--- config.mk ---
export PLATFORM = asap7
export DESIGN_NAME = fwd_hazard_scoreboard
export DESIGN_NICKNAME = d
export VERILOG_FILES = /design/src/rtl/fwd_hazard_scoreboard.sv
export SDC_FILE = /design/constraint.sdc
export NUM_CORES = 1
export LEC_CHECK = 0
export BUFFER_PORTS_ARGS = -buffer_cell BUFx2_ASAP7_75t_R
export CORE_ASPECT_RATIO = 0.8
export CORE_MARGIN = 2
export CORE_UTILIZATION = 51
export CORNER = TC
export CTS_CLUSTER_SIZE = 40
export DETAILED_ROUTE_END_ITERATION = 8
export PLACE_DENSITY_LB_ADDON = 0.25
export SYNTH_ARGS = -nofsm -noshare
export SYNTH_HDL_FRONTEND = slang
export SYNTH_SLANG_ARGS = --single-unit
--- constraint.sdc ---
# times in ps, capacitances in fF
create_clock -name clk -period 269 [get_ports clk]
set_input_delay 26.9 -clock clk [delete_from_list [all_inputs] [get_ports clk]]
set_output_delay 26.9 -clock clk [all_outputs]
set_load 0.5 [all_outputs]
--- src/rtl/fwd_hazard_scoreboard.sv ---
// Forwarding and load-use hazard unit: tracks in-flight writers for DEPTH stages past EX.
// Optional performance counters are built when FWD_HAZARD_PERF_EN is defined.
module fwd_hazard_scoreboard #(
    parameter int AW    = 5,
    parameter int NSRC  = 2,
    parameter int DEPTH = 3,
    parameter int SELW  = $clog2(DEPTH + 1)
) (
    input  logic                 clk,
    input  logic                 rst_n,
    input  logic                 ex_valid,
    input  logic [NSRC*AW-1:0]   ex_src,
    input  logic [NSRC-1:0]      ex_src_used,
    input  logic                 ex_regwrite,
    input  logic [AW-1:0]        ex_dst,
    input  logic [SELW-1:0]      ex_avail,
    input  logic                 advance,
    input  logic                 flush,
    output logic [NSRC*SELW-1:0] fwd_sel,
    output logic                 stall
`ifdef FWD_HAZARD_PERF_EN
    ,
    output logic [31:0]          perf_stall_cnt,
    output logic [31:0]          perf_fwd_cnt
`endif
);

    logic            r_vld   [1:DEPTH];
    logic [AW-1:0]   r_dst   [1:DEPTH];
    logic [SELW-1:0] r_avail [1:DEPTH];

    logic [SELW-1:0] w_sel [NSRC];
    logic [NSRC-1:0] w_stall_op;
    logic [SELW-1:0] w_ex_avail;
    logic            w_load;

    assign w_ex_avail = (ex_avail == '0) ? SELW'(1) : ex_avail;
    assign w_load     = ex_valid && ex_regwrite && !stall && !flush;

    // Oldest-to-youngest scan so the smallest matching stage overwrites the rest.
    always_comb begin
        for (int i = 0; i < NSRC; i++) begin
            w_sel[i]      = '0;
            w_stall_op[i] = 1'b0;
            if (rst_n && ex_valid && ex_src_used[i]) begin
                for (int k = DEPTH; k >= 1; k--) begin
                    if (r_vld[k] && (r_dst[k] != '0) &&
                        (r_dst[k] == ex_src[i*AW +: AW])) begin
                        if (r_avail[k] <= SELW'(k)) begin
                            w_sel[i]      = SELW'(k);
                            w_stall_op[i] = 1'b0;
                        end else begin
                            w_sel[i]      = '0;
                            w_stall_op[i] = 1'b1;
                        end
                    end
                end
            end
        end
    end

    always_comb begin
        fwd_sel = '0;
        for (int i = 0; i < NSRC; i++) begin
            fwd_sel[i*SELW +: SELW] = w_sel[i];
        end
        stall = |w_stall_op;
    end

    // A freeze holds every stage; flush only keeps the EX instruction out of stage 1.
    always_ff @(posedge clk) begin
        if (!rst_n) begin
            for (int k = 1; k <= DEPTH; k++) begin
                r_vld[k]   <= 1'b0;
                r_dst[k]   <= '0;
                r_avail[k] <= '0;
            end
        end else if (advance) begin
            for (int k = DEPTH; k >= 2; k--) begin
                r_vld[k]   <= r_vld[k-1];
                r_dst[k]   <= r_dst[k-1];
                r_avail[k] <= r_avail[k-1];
            end
            r_vld[1]   <= w_load;
            r_dst[1]   <= ex_dst;
            r_avail[1] <= w_ex_avail;
        end
    end

`ifdef FWD_HAZARD_PERF_EN
    always_ff @(posedge clk) begin
        if (!rst_n) begin
            perf_stall_cnt <= '0;
            perf_fwd_cnt   <= '0;
        end else begin
            if (stall && advance && (perf_stall_cnt != 32'hFFFF_FFFF)) begin
                perf_stall_cnt <= perf_stall_cnt + 32'd1;
            end
            if (advance && (|fwd_sel) && (perf_fwd_cnt != 32'hFFFF_FFFF)) begin
                perf_fwd_cnt <= perf_fwd_cnt + 32'd1;
            end
        end
    end
`endif

endmodule

==> flow_metrics.env, run 1 <==
export IMPL_ys_ff_latch=22
export IMPL_yosys_area_top_type="DFFHQNx1"
export IMPL_fp_dieW_um=11.4
export IMPL_synth_area_leaders="DFFHQNx1, OA211x2, XNOR2x2, NAND2x1, NOR2x1"
export IMPL_cts_max_path_buffers=2
export IMPL_grt_pass1_wl_um=771
export IMPL_synth_adder_area_share=0
export IMPL_end_kind="output pin"
export IMPL_hold_violations=0
export IMPL_die_area_um2=112
export IMPL_place_area_um2=26.9
export IMPL_drc=0
export IMPL_cts_root_buf="BUFx2"
export IMPL_synth_comb_area_leader="simple AND/OR/NAND/NOR gates"
export IMPL_antenna_cells=0
export IMPL_num_rows=21
export IMPL_layout_drive_gt1_share=0.520
export IMPL_syn_inst=172
export IMPL_synthSimpleGateAreaFrac=0.296
export IMPL_fin_util=0.680
export IMPL_min_path_type="in -> reg"
export IMPL_area_growth_pct=27.3
export IMPL_portBuffers=29
export IMPL_pre_cts_slack_ps=-22.4
export IMPL_synth_common_cells="NAND2x1, DFFHQNx1, OA211x2"
export IMPL_cts_sinks=22
export IMPL_synthXorXnorAreaFrac=0.154
export IMPL_maxCapViolCount=0
export IMPL_vdd_drop_max_v=0.00282
export IMPL_async_flop_share=0
export IMPL_num_vias=1809
export IMPL_pin_count=30
export IMPL_skew_ps=3.89
export IMPL_ant_nets=0
export IMPL_route_m4_wl_um=43
export IMPL_run_status="finished, violations left"
export IMPL_fp_dieH_um=9.88
export IMPL_fin_cells=269
export IMPL_slew_limit_headroom=0.763
export IMPL_cts_tree="built"
export IMPL_m2_length_um=196
export IMPL_first_global_vias=1693
export IMPL_start_util=0.534
export IMPL_hold_ws_ps=7.90
export IMPL_synth_most_common_cell="NAND2x1"
export IMPL_wl_um=486
export IMPL_crit_path_start_kind="flip-flop"
export IMPL_design_area_um2=28.1
export IMPL_netlist_area_um2=22.1
export IMPL_grt_util_all_layers=0.0518
export IMPL_synth_fp_nets=197
export IMPL_worstMarginPinSlew_ps=75.8
export IMPL_place_inst=258
export IMPL_drtIter0Drc=80
export IMPL_arrival_ps=315
export IMPL_max_freq_mhz=2930
export IMPL_cts_clk_slew_worst_paths_ps=35
export IMPL_rsz0062_at_grt="yes"
export IMPL_synth_compound_area_frac=0.196
export IMPL_wl_per_cell_um=1.81
export IMPL_critPathKind="reg -> out"
export IMPL_setup_ws_ps=-72.6
export IMPL_total_power_mw=0.219
export IMPL_yosys_most_used_dff="DFFHQNx1"
export IMPL_failed_checks="negative setup slack"
export IMPL_syn_area_per_cell_um2=0.128
export IMPL_grt_overflow=0
export IMPL_synth_distinct_cells=25
export IMPL_leakagePower_nw=24.6
export IMPL_htree_levels=1
export IMPL_grt_start_max_net_pins=27
export IMPL_fin_setup_tns_ps=-346
export IMPL_gp_congestion=0.557
export IMPL_dr_wl_m3_um=224
export IMPL_yosysWarnings=3
export IMPL_crit_fanout=5
export IMPL_setup_viol=6
export IMPL_crit_required_ps=242
export IMPL_core_area_um2=41.3
export IMPL_synth_top_area_frac=0.291
export IMPL_via_per_inst=6.72
export IMPL_period_share=1.27
export IMPL_hpwl_um=395
export IMPL_maxSlewViolCount=0
export IMPL_insertion_delay_ps=46
export IMPL_pwr_density_cell_nw_per_um2=7800
export IMPL_firstDrtPassIters=2
export IMPL_holdBufCountCts=0
export IMPL_nets=254
export IMPL_fin_crit_ps=342
export IMPL_numCtsBuffers=3
export IMPL_synth_seq_area_share=0.291
## repair_timing
action                                  CTS  global route
resized for setup                         5             5
endpoints found under the setup margin    6             6
setup buffers                             5             3
pin swaps                                13            11
## kinds of logic (layout without fill, tap and decap cells)
family,Yosys count,in the layout
compound gates,35,35
simple gates,70,70
buf+inv,24,79
xor+xnor,21,21
flops,22,22
## power breakdown
group | total, mW | internal, mW | switching [mW]
Clock | 0.0382 | 0.0117 | 0.0265
Combinational | 0.0701 | 0.0419 | 0.0282
Sequential | 0.111 | 0.103 | 0.00820
Total | 0.219 | 0.156 | 0.0629
## layout make-up
cell class / count / area (um2)
Tap cell: 42 / 1.22
Multi-Input combinational cell: 126 / 14.4
Fill cell: 234 / 13.2
Timing Repair Buffer: 63 / 5.28
Clock buffer: 3 / 0.219
Sequential cell: 22 / 6.42
Inverter: 13 / 0.569
## state kept, by name (all words and copies together), names as in the netlist
name / count
r_avail: 4
r_vld: 3
r_dst: 15
## per-layer routing
| layer | part of all wire | GRT usage | vias to the layer above |
|---|---|---|---|
| M1 | - | - | 722 |
| M2 | 0.40 | 0.120 | 958 |
| M3 | 0.46 | 0.0977 | 107 |
| M4 | 0.088 | 0.0171 | 22 |
| M5 | 0.043 | 0.0183 | 0 |
| M6 | 0 | 0 | 0 |
| M7 | 0 | 0 | - |
## placed cells by master, fill, tap and decap left out, types with 3 or more instances in the layout
cell type,count
AND2x2,6
AND5x1,4
BUFx2,27
BUFx3,37
DFFHQNx1,22
INVx1,13
NAND2x1,23
NOR2x1,12
OA211x2,22
OAI22x1,3
OR3x1,6
OR4x1,9
OR5x1,5
XNOR2x2,14
XOR2x2,5
## worst paths after layout
path              cells past startpoint  slack, ps     startpoint       endpoint
hold / removal                        2          8      ex_dst[2]    r_dst[0][7]
setup reg to reg                      6        -27   r_dst[0][12]    r_vld[0][1]
hold reg to reg                       2         75  r_avail[1][0]  r_avail[2][0]
setup / recovery                      6        -73   r_dst[0][12]          stall
## critical path, stage by stage (launching register included)
cell and delay [ps]:
DFFHQNx1 75, AND5x1 36, OR5x1 51, OR5x1 42, OA211x2 34, OAI21x1 9
BUFx3 20
No activity file was read; power rests on OpenSTA's default activity.
==> run 2: changes to the inputs <==
- SLEW_MARGIN: default -> 15
- clock period: 269 -> 300 ps (I/O delays scaled with it)
==> run 2 against run 1 <==
Effect of this change:
- the flow still finishes with violations (negative setup slack)
- cell count shrank 1.9%
- wire length shrank 1.2%
- non-clock buffer count shrank 6
- total power shrank 7.6%
- critical endpoint unchanged
- largest cell class unchanged
==> flow_metrics.env, run 2 (synthesis results as in run 1) <==
export IMPL_failed_checks="negative setup slack"
export IMPL_max_freq_mhz=2910
export IMPL_period_share=1.15
export IMPL_switchingPower_mw=0.0581
export IMPL_pwr_density_cell_nw_per_um2=7360
export IMPL_insertion_delay_ps=48
export IMPL_fin_setup_tns_ps=-199
export IMPL_pin_count=30
export IMPL_numCtsBuffers=3
export IMPL_maxSlewViolCount=0
export IMPL_largest_reg_flops=15
export IMPL_drc=0
export IMPL_skew_ps=4.21
export IMPL_crit_path_start_kind="flip-flop"
export IMPL_critPathKind="reg -> out"
export IMPL_htree_levels=1
export IMPL_fp_dieW_um=11.4
export IMPL_final_cell_mix="BUFx3, BUFx2, NAND2x1, OA211x2, DFFHQNx1"
export IMPL_grt_m4_usage=0.0153
export IMPL_top_regs="r_dst: 15 flops, r_avail: 4 flops, r_vld: 3 flops"
export IMPL_grt_pass1_wl_um=771
export IMPL_crit_top_cell="OR5x1"
export IMPL_fin_util=0.666
export IMPL_total_power_mw=0.203
export IMPL_use_m2=0.116
export IMPL_wl_per_cell_um=1.82
export IMPL_layout_drive_gt1_share=0.500
export IMPL_cts_sinks=22
export IMPL_hold_violations=0
export IMPL_fin_crit_ps=344
export IMPL_pwr_share_comb=0.295
export IMPL_setup_ws_ps=-44.1
export IMPL_final_common_cell="BUFx3"
export IMPL_antenna_cells=0
export IMPL_via_per_inst=6.69
export IMPL_cts_tree="built"
export IMPL_leakagePower_nw=23.4
export IMPL_slew_limit_headroom=0.725
export IMPL_grt_overflow=0
export IMPL_crit_required_ps=270
export IMPL_pwr_share_clk=0.209
export IMPL_num_vias=1765
export IMPL_die_area_um2=112
export IMPL_wl_um=480
export IMPL_cp_slowest_cell="DFFHQNx1"
export IMPL_fp_dieH_um=9.88
export IMPL_core_area_um2=41.3
export IMPL_hpwl_um=381
export IMPL_crit_fanout=5
export IMPL_setup_viol=6
export IMPL_end_kind="output pin"
export IMPL_first_global_vias=1684
export IMPL_max_stage_delay_ps=74
export IMPL_crit_buf_inv=1
export IMPL_grt_busiest_layer="M2"
export IMPL_portBuffers=29
export IMPL_design_area_um2=27.5
export IMPL_run_status="finished, violations left"
export IMPL_grt_util_all_layers=0.0519
export IMPL_cts_clk_slew_worst_paths_ps=38
export IMPL_max_flop_register="r_dst"
export IMPL_grtUsagem3=0.100
export IMPL_crit_family="simple AND/OR/NAND/NOR gates"
export IMPL_place_area_um2=26.0
export IMPL_p_int_mw=0.145
export IMPL_pwr_share_seq=0.496
export IMPL_maxCapViolCount=0
export IMPL_vdd_drop_max_v=0.00296
export IMPL_worstPathCellList="AND5x1 -> OR5x1 -> OR5x1 -> OA211x2 -> OAI21x1 -> BUFx3"
export IMPL_ant_nets=0
export IMPL_area_growth_pct=24.8
export IMPL_gp_congestion=0.537
export IMPL_min_path_type="in -> reg"
export IMPL_worstMarginPinSlew_ps=88.0
export IMPL_grt_start_max_net_pins=24
export IMPL_cts_max_path_buffers=2
export IMPL_arrival_ps=314
export IMPL_cts_root_buf="BUFx2"
export IMPL_drtIter0Drc=43
export IMPL_firstDrtPassIters=3
export IMPL_hold_ws_ps=8.44
export IMPL_start_util=0.534
export IMPL_rsz0062_at_grt="yes"
export IMPL_num_rows=21
export IMPL_nets=248
export IMPL_swShare=0.287
-- run 2: cell count changes in the layout (fill, tap and decap cells not counted) --
cell | before | now
NAND2x2 | 1 | 0
NAND2x1 | 23 | 24
AO22x2 | 1 | 0
BUFx4f | 0 | 1
BUFx3 | 37 | 31
BUFx6f | 2 | 1
AO22x1 | 1 | 2
BUFx2 | 27 | 28
-- run 2: through the flow --
step           setup slack [ps]  cells
2_1_floorplan              26.5    172
3_3_place_gp               8.52    247
3_5_place_dp               6.40    247
4_1_cts                   -46.1    257
5_1_grt                   -52.7    264
6_report                  -44.1    264
-- run 2: area by class of cell --
class | count | area, um2
well taps | 42 | 1.22
clock buffers | 4 | 0.335
repair buffers | 57 | 4.68
flip-flops and latches | 22 | 6.42
fillers | 226 | 13.8
inverters | 13 | 0.569
multi-input cells | 126 | 14.3
-- run 2: repair_timing --
action / in CTS / in global routing
endpoints found under the setup margin: 5 / 6
pin swaps: 14 / 9
hold buffers: 0 / 0
resized for setup: 4 / 1
setup buffers: 6 / 7
-- run 2: per-layer routing --
layer / vias to the layer above / wire length, um / part of all wire
M7: - / 0 / 0
M6: 0 / 0 / 0
M5: 0 / 24 / 0.050
M4: 24 / 38 / 0.079
M3: 96 / 224 / 0.47
M2: 935 / 193 / 0.40
M1: 710 / - / -
-- run 2: final timing paths --
path / start / to / slack, ps / depth (start not counted)
setup / recovery: r_dst[0][11] / stall / -44 / 6
hold / removal: ex_dst[3] / r_dst[0][8] / 8 / 2
setup reg to reg: r_dst[0][13] / r_vld[0][1] / -6 / 7
hold reg to reg: r_avail[1][0] / r_avail[2][0] / 75 / 2
-- run 2: power groups by stage --
| stage | Combinational (mW) | Sequential (mW) | Clock (mW) |
|---|---|---|---|
| 2_1_floorplan | 0.0426 | 0.101 | 0 |
| 3_3_place_gp | 0.0534 | 0.104 | 0 |
| 3_5_place_dp | 0.0543 | 0.104 | 0 |
| 4_1_cts | 0.0570 | 0.100 | 0.0431 |
| 5_1_grt | 0.0622 | 0.101 | 0.0451 |
| 6_report | 0.0598 | 0.100 | 0.0423 |
==> run 3: changes to the inputs <==
- CORE_UTILIZATION: 51 -> 52
- CTS_BUF_LIST: default -> BUFx8_ASAP7_75t_R
- PLACE_DENSITY: default -> 0.79
- PLACE_DENSITY_LB_ADDON: 0.25 -> default
==> run 3 against run 2 <==
Effect of this change:
- the flow still finishes with violations (negative setup slack)
- final area increased by 0.26%
- cell count decreased by 1.1%
- core utilization increased by 4.6 points
- sequential share of layout area decreased by 0.061 points
- critical path type unchanged
- critical endpoint unchanged
==> flow_metrics.env, run 3 (synthesis results as in run 1) <==
export IMPL_cts_max_path_buffers=2
export IMPL_setup_viol=6
export IMPL_end_kind="output pin"
export IMPL_switchingPower_mw=0.0607
export IMPL_arrival_ps=311
export IMPL_period_share=1.14
export IMPL_skew_ps=1.57
export IMPL_start_util=0.569
export IMPL_firstDrtPassIters=3
export IMPL_cts_tree="built"
export IMPL_max_freq_mhz=2930
export IMPL_num_rows=20
export IMPL_slew_limit_headroom=0.773
export IMPL_failed_checks="negative setup slack"
export IMPL_swShare=0.270
export IMPL_gp_congestion=0.557
export IMPL_wl_per_cell_um=1.97
export IMPL_drc=0
export IMPL_antenna_cells=0
export IMPL_setup_ws_ps=-41.4
export IMPL_fp_dieW_um=11.3
export IMPL_num_vias=1820
export IMPL_die_area_um2=111
export IMPL_run_status="finished, violations left"
export IMPL_pwr_share_clk=0.281
export IMPL_pwr_share_comb=0.271
export IMPL_max_stage_delay_ps=68
export IMPL_maxSlewViolCount=0
export IMPL_fin_cells=261
export IMPL_cts_sinks=22
export IMPL_cts_clk_slew_worst_paths_ps=16
export IMPL_fin_setup_tns_ps=-165
export IMPL_min_path_type="in -> reg"
export IMPL_crit_path_start_kind="flip-flop"
export IMPL_worstMarginPinSlew_ps=72.7
export IMPL_hpwl_um=381
export IMPL_grt_util_all_layers=0.0553
export IMPL_area_growth_pct=25.1
export IMPL_core_area_um2=38.8
export IMPL_first_global_vias=1741
export IMPL_fillers=209
export IMPL_maxCapViolCount=0
export IMPL_grt_start_max_net_pins=24
export IMPL_via_per_inst=6.97
export IMPL_critPathKind="reg -> out"
export IMPL_layout_drive_gt1_share=0.493
export IMPL_cp_slowest_cell="DFFHQNx1"
export IMPL_fp_dieH_um=9.83
export IMPL_portBuffers=29
export IMPL_crit_fanout=4
export IMPL_numCtsBuffers=3
export IMPL_design_area_um2=27.6
export IMPL_grt_overflow=0
export IMPL_final_cell_mix="BUFx3, NAND2x1, BUFx2, OA211x2, DFFHQNx1"
export IMPL_fin_crit_ps=341
export IMPL_pwr_density_cell_nw_per_um2=8160
export IMPL_insertion_delay_ps=45
export IMPL_nets=247
export IMPL_holdBufCountCts=0
export IMPL_leakagePower_nw=23.7
export IMPL_place_area_um2=25.8
export IMPL_fin_util=0.712
export IMPL_pre_cts_slack_ps=5.28
export IMPL_vdd_drop_max_v=0.00334
export IMPL_top_regs="r_dst: 15 flops, r_avail: 4 flops, r_vld: 3 flops"
export IMPL_drtIter0Drc=71
export IMPL_pwr_share_seq=0.448
export IMPL_place_inst=244
export IMPL_ant_nets=0
export IMPL_crit_required_ps=270
export IMPL_final_common_cell="BUFx3"
export IMPL_rsz0062_at_grt="yes"
export IMPL_pin_count=30
export IMPL_p_int_mw=0.165
export IMPL_largest_reg_flops=15
export IMPL_htree_levels=1
export IMPL_hold_violations=0
export IMPL_max_flop_register="r_dst"
export IMPL_cts_root_buf="BUFx8"
export IMPL_wl_um=514
export IMPL_worstPathCellList="XNOR2x2 -> OR4x1 -> OR5x1 -> OA211x2 -> OAI21x1 -> BUFx3"
export IMPL_grt_pass1_wl_um=800
run 3: changes by cell type in the layout (fill, tap and decap cells not counted):
cell,delta
NOR2x2,-1
INVx3,+1
NOR2x1,+1
BUFx2,-4
BUFx8,+3
BUFx4f,-1
run 3: worst max-delay path, delay by kind of cell (launching register included):
kind	cells	cell delay (ps)
simple gates	2	93
buf+inv	1	20
flops	1	68
xor+xnor	1	42
compound gates	2	43
run 3: cell type report:
| class | count | area [um2] | share of cell area |
|---|---|---|---|
| multi-input combinational | 126 | 14.3 | 0.516 |
| sequential | 22 | 6.42 | 0.232 |
| timing repair buffer | 56 | 4.61 | 0.167 |
| tap | 40 | 1.17 | 0.0422 |
| inverter | 13 | 0.569 | 0.0206 |
| clock buffer | 3 | 0.525 | 0.0190 |
| clock inverter | 1 | 0.0729 | 0.00264 |
run 3: path summary, 6_finish.rpt:
path	depth (start not counted)	startpoint	to	slack, ps
hold / removal	2	ex_dst[2]	r_dst[0][7]	16
setup reg to reg	7	r_dst[0][13]	r_vld[0][1]	-6
hold reg to reg	2	r_avail[1][0]	r_avail[2][0]	77
setup / recovery	6	r_dst[0][13]	stall	-41
run 3: timing repair:
item                                    in CTS  in global routing
setup buffers                               12                  1
pin swaps                                   15                  6
resized for setup                            4                  1
endpoints found under the setup margin       5                  6
run 3: power groups by stage:
stage | combinational (mW) | clock (mW) | sequential [mW]
floorplan | 0.0426 | 0 | 0.101
detailed placement | 0.0549 | 0 | 0.104
global route | 0.0632 | 0.0660 | 0.101
global placement | 0.0540 | 0 | 0.104
CTS | 0.0598 | 0.0638 | 0.101
finish | 0.0610 | 0.0633 | 0.101
run 3: metrics by stage:
stage	power (mW)	hold slack [ps]
finish	0.225	16.0
global route	0.230	14.7
CTS	0.224	15.9
detailed placement	0.159	65.9
global placement	0.158	65.7
floorplan	0.144	45.3
run 3: metal layers:
metal | wire, um | up-vias | GRT usage
M3 | 247 | 122 | 0.109
M4 | 48 | 26 | 0.0172
M2 | 186 | 962 | 0.117
M5 | 31 | 2 | 0.0266
M7 | 0 | - | 0
M1 | - | 708 | -
M6 | 0 | 0 | 0
